<file path="config.mk">
export PLATFORM = ihp-sg13g2
export DESIGN_NAME = rr_rsp_router
export DESIGN_NICKNAME = d
export VERILOG_FILES = /design/src/rtl/rr_rsp_router.sv
export SDC_FILE = /design/constraint.sdc
export NUM_CORES = 1
export LEC_CHECK = 0
export ABC_AREA = 1
export BUFFER_PORTS_ARGS = -buffer_cell sg13g2_buf_4
export CORE_MARGIN = 20
export CORE_UTILIZATION = 50
export CTS_BUF_LIST = sg13g2_buf_16
export DETAILED_ROUTE_END_ITERATION = 16
export PLACE_DENSITY = 0.77
export SLEW_MARGIN = 20
export SYNTH_ARGS = -nofsm -noshare
export SYNTH_HDL_FRONTEND = slang
export SYNTH_SLANG_ARGS = --single-unit
</file>
<file path="constraint.sdc">
create_clock -name clk -period 1.6 [get_ports clk]
set_input_delay 0.08 -clock clk [delete_from_list [all_inputs] [get_ports clk]]
set_output_delay 0.08 -clock clk [all_outputs]
set_load 0.1 [all_outputs]
</file>
<file path="src/rtl/rr_rsp_router.sv">
// rr_rsp_router: return path for the 4-way round-robin arbiter.
// Each request issued to the shared resource pushes its requester index into an
// in-order tag FIFO. Each in-order response pops the head tag and is steered,
// through one registered output stage, back to that requester.
// Ports:
//   clk, rst_n            clock, asynchronous active-low reset
//   issue_vld/gnt/rdy     issue side: one-hot grant of each accepted request
//   rsp_vld/data/rdy      response side from the shared resource
//   out_vld/data/rdy      per-requester one-hot valid, shared payload, per-requester ready
//   outstanding           tag FIFO occupancy (output stage not counted)
//   err                   sticky error: overflow, bad grant, response with no tag, timeout
//   timeout               sticky watchdog flag (only with RR_RSP_TIMEOUT_EN)
// Optional feature macro: RR_RSP_TIMEOUT_EN adds the response watchdog and the timeout port.
module rr_rsp_router #(
    parameter int unsigned NUM_REQ = 4,
    parameter int unsigned DATA_W  = 32,
    parameter int unsigned DEPTH   = 8,
    parameter int unsigned TIMEOUT = 1024
) (
    input  logic                     clk,
    input  logic                     rst_n,
    input  logic                     issue_vld,
    input  logic [NUM_REQ-1:0]       issue_gnt,
    output logic                     issue_rdy,
    input  logic                     rsp_vld,
    input  logic [DATA_W-1:0]        rsp_data,
    output logic                     rsp_rdy,
    output logic [NUM_REQ-1:0]       out_vld,
    output logic [DATA_W-1:0]        out_data,
    input  logic [NUM_REQ-1:0]       out_rdy,
    output logic [$clog2(DEPTH):0]   outstanding,
    output logic                     err
`ifdef RR_RSP_TIMEOUT_EN
    ,
    output logic                     timeout
`endif
);

    localparam int unsigned AW = $clog2(DEPTH);
    localparam int unsigned PW = AW + 1;
    localparam int unsigned IW = $clog2(NUM_REQ);

    logic [IW-1:0]     tag_mem [DEPTH];
    logic [PW-1:0]     wr_ptr;
    logic [PW-1:0]     rd_ptr;
    logic              stage_vld;
    logic [IW-1:0]     stage_idx;
    logic [DATA_W-1:0] stage_data;

    logic              full;
    logic              empty;
    logic              push;
    logic              pop;
    logic              gnt_onehot;
    logic [IW-1:0]     gnt_idx;
    logic              err_set;
    logic              to_hit;

    // Lowest set bit of the grant; an all-zero grant encodes index 0.
    always_comb begin
        gnt_idx    = '0;
        gnt_onehot = (issue_gnt != '0) &&
                     ((issue_gnt & (issue_gnt - NUM_REQ'(1))) == '0);
        for (int i = NUM_REQ - 1; i >= 0; i--) begin
            if (issue_gnt[i]) begin
                gnt_idx = IW'(i);
            end
        end
    end

    // Pointer-based occupancy; extra MSB distinguishes full from empty.
    assign full        = (wr_ptr[AW] != rd_ptr[AW]) && (wr_ptr[AW-1:0] == rd_ptr[AW-1:0]);
    assign empty       = (wr_ptr == rd_ptr);
    assign outstanding = wr_ptr - rd_ptr;

    // No pass-through: issue_rdy ignores a same-cycle pop, responses ignore a same-cycle push.
    assign issue_rdy = !full;
    assign rsp_rdy   = !empty && (!stage_vld || out_rdy[stage_idx]);
    assign push      = issue_vld && !full;
    assign pop       = rsp_vld && rsp_rdy;

    // Output stage decoded to a one-hot valid.
    always_comb begin
        out_vld = '0;
        if (stage_vld) begin
            out_vld[stage_idx] = 1'b1;
        end
    end
    assign out_data = stage_data;

    assign err_set = (issue_vld && full) ||
                     (issue_vld && !gnt_onehot) ||
                     (rsp_vld && empty) ||
                     to_hit;

    // Tag FIFO storage and pointers.
    always_ff @(posedge clk or negedge rst_n) begin
        if (!rst_n) begin
            wr_ptr <= '0;
            rd_ptr <= '0;
            for (int i = 0; i < int'(DEPTH); i++) begin
                tag_mem[i] <= '0;
            end
        end else begin
            if (push) begin
                tag_mem[wr_ptr[AW-1:0]] <= gnt_idx;
                wr_ptr                  <= wr_ptr + PW'(1);
            end
            if (pop) begin
                rd_ptr <= rd_ptr + PW'(1);
            end
        end
    end

    // Output stage: load on accept (even while draining), otherwise clear on drain.
    always_ff @(posedge clk or negedge rst_n) begin
        if (!rst_n) begin
            stage_vld  <= 1'b0;
            stage_idx  <= '0;
            stage_data <= '0;
        end else if (pop) begin
            stage_vld  <= 1'b1;
            stage_idx  <= tag_mem[rd_ptr[AW-1:0]];
            stage_data <= rsp_data;
        end else if (stage_vld && out_rdy[stage_idx]) begin
            stage_vld  <= 1'b0;
        end
    end

    // Sticky error flag.
    always_ff @(posedge clk or negedge rst_n) begin
        if (!rst_n) begin
            err <= 1'b0;
        end else if (err_set) begin
            err <= 1'b1;
        end
    end

`ifdef RR_RSP_TIMEOUT_EN
    localparam int unsigned CW = $clog2(TIMEOUT + 1);

    logic [CW-1:0] to_cnt;
    logic [CW-1:0] to_cnt_nxt;

    // Watchdog age: cleared while idle or on progress, saturates at the limit.
    always_comb begin
        to_cnt_nxt = to_cnt;
        if (empty || pop) begin
            to_cnt_nxt = '0;
        end else if (to_cnt != CW'(TIMEOUT)) begin
            to_cnt_nxt = to_cnt + CW'(1);
        end
    end
    assign to_hit = (to_cnt_nxt == CW'(TIMEOUT));

    always_ff @(posedge clk or negedge rst_n) begin
        if (!rst_n) begin
            to_cnt  <= '0;
            timeout <= 1'b0;
        end else begin
            to_cnt <= to_cnt_nxt;
            if (to_hit) begin
                timeout <= 1'b1;
            end
        end
    end
`else
    assign to_hit = 1'b0;
    wire unused_timeout = ^TIMEOUT;
`endif

endmodule

</file>
==> impl_metrics.tcl <==
set metrics [dict create \
    num_vias 2661 \
    ys_seq_area_share_pct 52.56 \
    drtAntennaViolNets 0 \
    cts_hold_buf 0 \
    cts_inserted_buffers 17 \
    syn-mean-instance-area_um2 16.02 \
    fin_nets 513 \
    drv_slew 0 \
    grt_use_total_pct 7.691 \
    die_area_um2 21240 \
    core_um2 10730 \
    drt_pass1_iterations 4 \
    antenna_found_initial 0 \
    metal3_usage_pct 10.51 \
    tritoncts "done" \
    hold_violations 0 \
    cts.path.max_buffers 2 \
    cts_resized 0 \
    synth_nets 393 \
    ys_seq_elements 60 \
    fmax_mhz 711.3 \
    via_per_inst 5.650 \
    start_util_pct 52.12 \
    clock_skew_ns 0.002856 \
    slew_headroom_pct 86.30 \
    layout_commonest_cell "buf_4" \
    cts_root_buffer "buf_16" \
    cpPeakStageDelay_ns 0.24 \
    cts_setup_buffers 0 \
    min_path_type "primary input to flop" \
    taps 0 \
    yosysTopAreaCell "dfrbpq_1" \
    use_metal2_pct 21.55 \
    power_leakage_nw 266.9 \
    worst_slack_ns 0.1942 \
    syn-cell-area_um2 5592 \
    drc 0 \
    rsz0062_at_grt "false" \
    ir_drop_uv 15100 \
    ys.flop_type "dfrbpq_1" \
    ioPinCount 87 \
    p_total_mw 9.754 \
    worst_pin_slew_ns 0.3434 \
    crit_buf_inv 4 \
    worstSetupStartpointType "flop" \
    cts.sink_count 60 \
    drv_fanout 1 \
    fp.dieH_um 145.8 \
    cp_max_fo 8 \
    clk_pin_slew_worst_paths_ns 0.02 \
    hpwl_mm 8.989 \
    synth_area_leaders "dfrbpq_1 (53%), nand2_1 (7.8%), o21ai_1 (7.1%)" \
    fin_crit_ns 1.406 \
    n_antenna_cell 0 \
    rows 27 \
    clk_latency_ns 0.21 \
    critical-path-top-delay-family "simple AND/OR/NAND/NOR gates" \
    htreeDepth 4 \
    wl_mm 11.54 \
    violations "max-fanout violations" \
    cp-end-kind "flop" \
    synth_top_cell_area_share_pct 52.56 \
    syn_to_final_growth_pct 34.78 \
    slowest_stage "dfrbpq_1" \
    use_metal4_pct 0.1082 \
    port_buffers 86 \
    finalSetupViolations 0 \
    status "finished, violations left" \
    wl_per_cell_um 24.51 \
    yosysWarnings 1 \
    crit_required_ns 1.68 \
    drt_iter0_drc 127 \
    grt_max_degree 17 \
    netlist_instances 349 \
    gp_congestion 0.5272 \
    grt_pass1_wl_mm 18.09 \
    synth.distinct_cells 29 \
    grt_pass1_vias 2647 \
    final_min_period_over_clock_period_pct 87.86 \
    critical_path_class "flop to flop" \
    worstPathCellList "inv_4, nand2_2, nand2_2, nor2_2, nand3_1, nand3_1, buf_2, buf_4, buf_1, nand2_1, o21ai_1" \
    final_cell_mix "buf_4 (87), inv_1 (65), nand2_1 (60), dfrbpq_1 (59), o21ai_1 (44)" \
    top_usage_layer "Metal2" \
    maxCapViolCount 0 \
    final_layout_size_suffix_gt1_share_pct 29.30 \
    setup_tns_ns 0 \
    pwr_density_cell_nw_per_um2 1294 \
    dp_slack_ns 0.09000 \
    die_w_um 145.8 \
    arrival_ns 1.49 \
    overflow 0 \
]
## metrics by stage
step	utilization (%)	hold slack [ns]	instance area [um^2]	instances
detailed placement	62.81	0.2547	6739	450
CTS	70.20	0.02858	7532	471
floorplan	-	0.1770	5592	349
global placement	62.81	0.2526	6739	450
finish	70.25	0.04291	7537	471
global route	70.25	0.02914	7537	471
## worst min-delay path, cell delays in order
cell and delay [ns]:
buf_4 0.06, inv_1 0.03, o21ai_1 0.05
## flip-flops by register name (all words and copies together), names as in the netlist
register	count
out_data	32
tag_mem	16
rd_ptr	4
wr_ptr	4
stage_idx	2
err	1
stage_vld	1
## worst paths after layout
kind / start / to / slack [ns] / cells after the start
max: rd_ptr[2] / out_data[23] / 0.19 / 11
min: rsp_data[3] / out_data[3] / 0.04 / 3
min reg2reg: out_data[25] / out_data[25] / 0.29 / 2
min in group asynchronous: rst_n / tag_mem[0] / 0.08 / 1
max in group asynchronous: rst_n / tag_mem[3] / 0.99 / 3
max reg2reg: rd_ptr[2] / out_data[23] / 0.19 / 11
## final cells by class
type / count / area [um^2]
multi-input combinational: 214 / 1983
fill: 495 / 3192
clock inverter: 4 / 21.77
timing repair buffer: 113 / 1459
sequential: 60 / 2941
inverter: 63 / 361.1
clock buffer: 17 / 771.1
## cell families after synthesis
kind of cell	Yosys count	share of synthesized area, %
simple gates	142	21.93
buf+inv	75	11.97
flops	60	52.56
compound gates	58	9.896
xor+xnor	14	3.634
## cell usage after synthesis, types with 3 or more instances
| master | count |
|---|---|
| a21oi_1 | 8 |
| nand2_2 | 23 |
| buf_8 | 6 |
| o21ai_1 | 44 |
| nand4_1 | 7 |
| a221oi_1 | 3 |
| dfrbpq_1 | 60 |
| buf_16 | 3 |
| nand2b_1 | 4 |
| xor2_1 | 3 |
| nor3_1 | 7 |
| nor2_1 | 15 |
| nand2_1 | 60 |
| inv_1 | 61 |
| nand3_1 | 20 |
| xnor2_1 | 11 |
## where the power goes
part           internal (mW)  switching, mW
registers               2.98          0.332
logic                   1.20           3.15
clock network           1.54          0.551
total                   5.72           4.04
## per-layer routing
layer   up-vias  wire, um
Metal1     1399         -
Metal2     1220      6825
Metal3       42      4419
Metal4        0       300
Metal5        -         0
(Power assumes the default switching activity.)
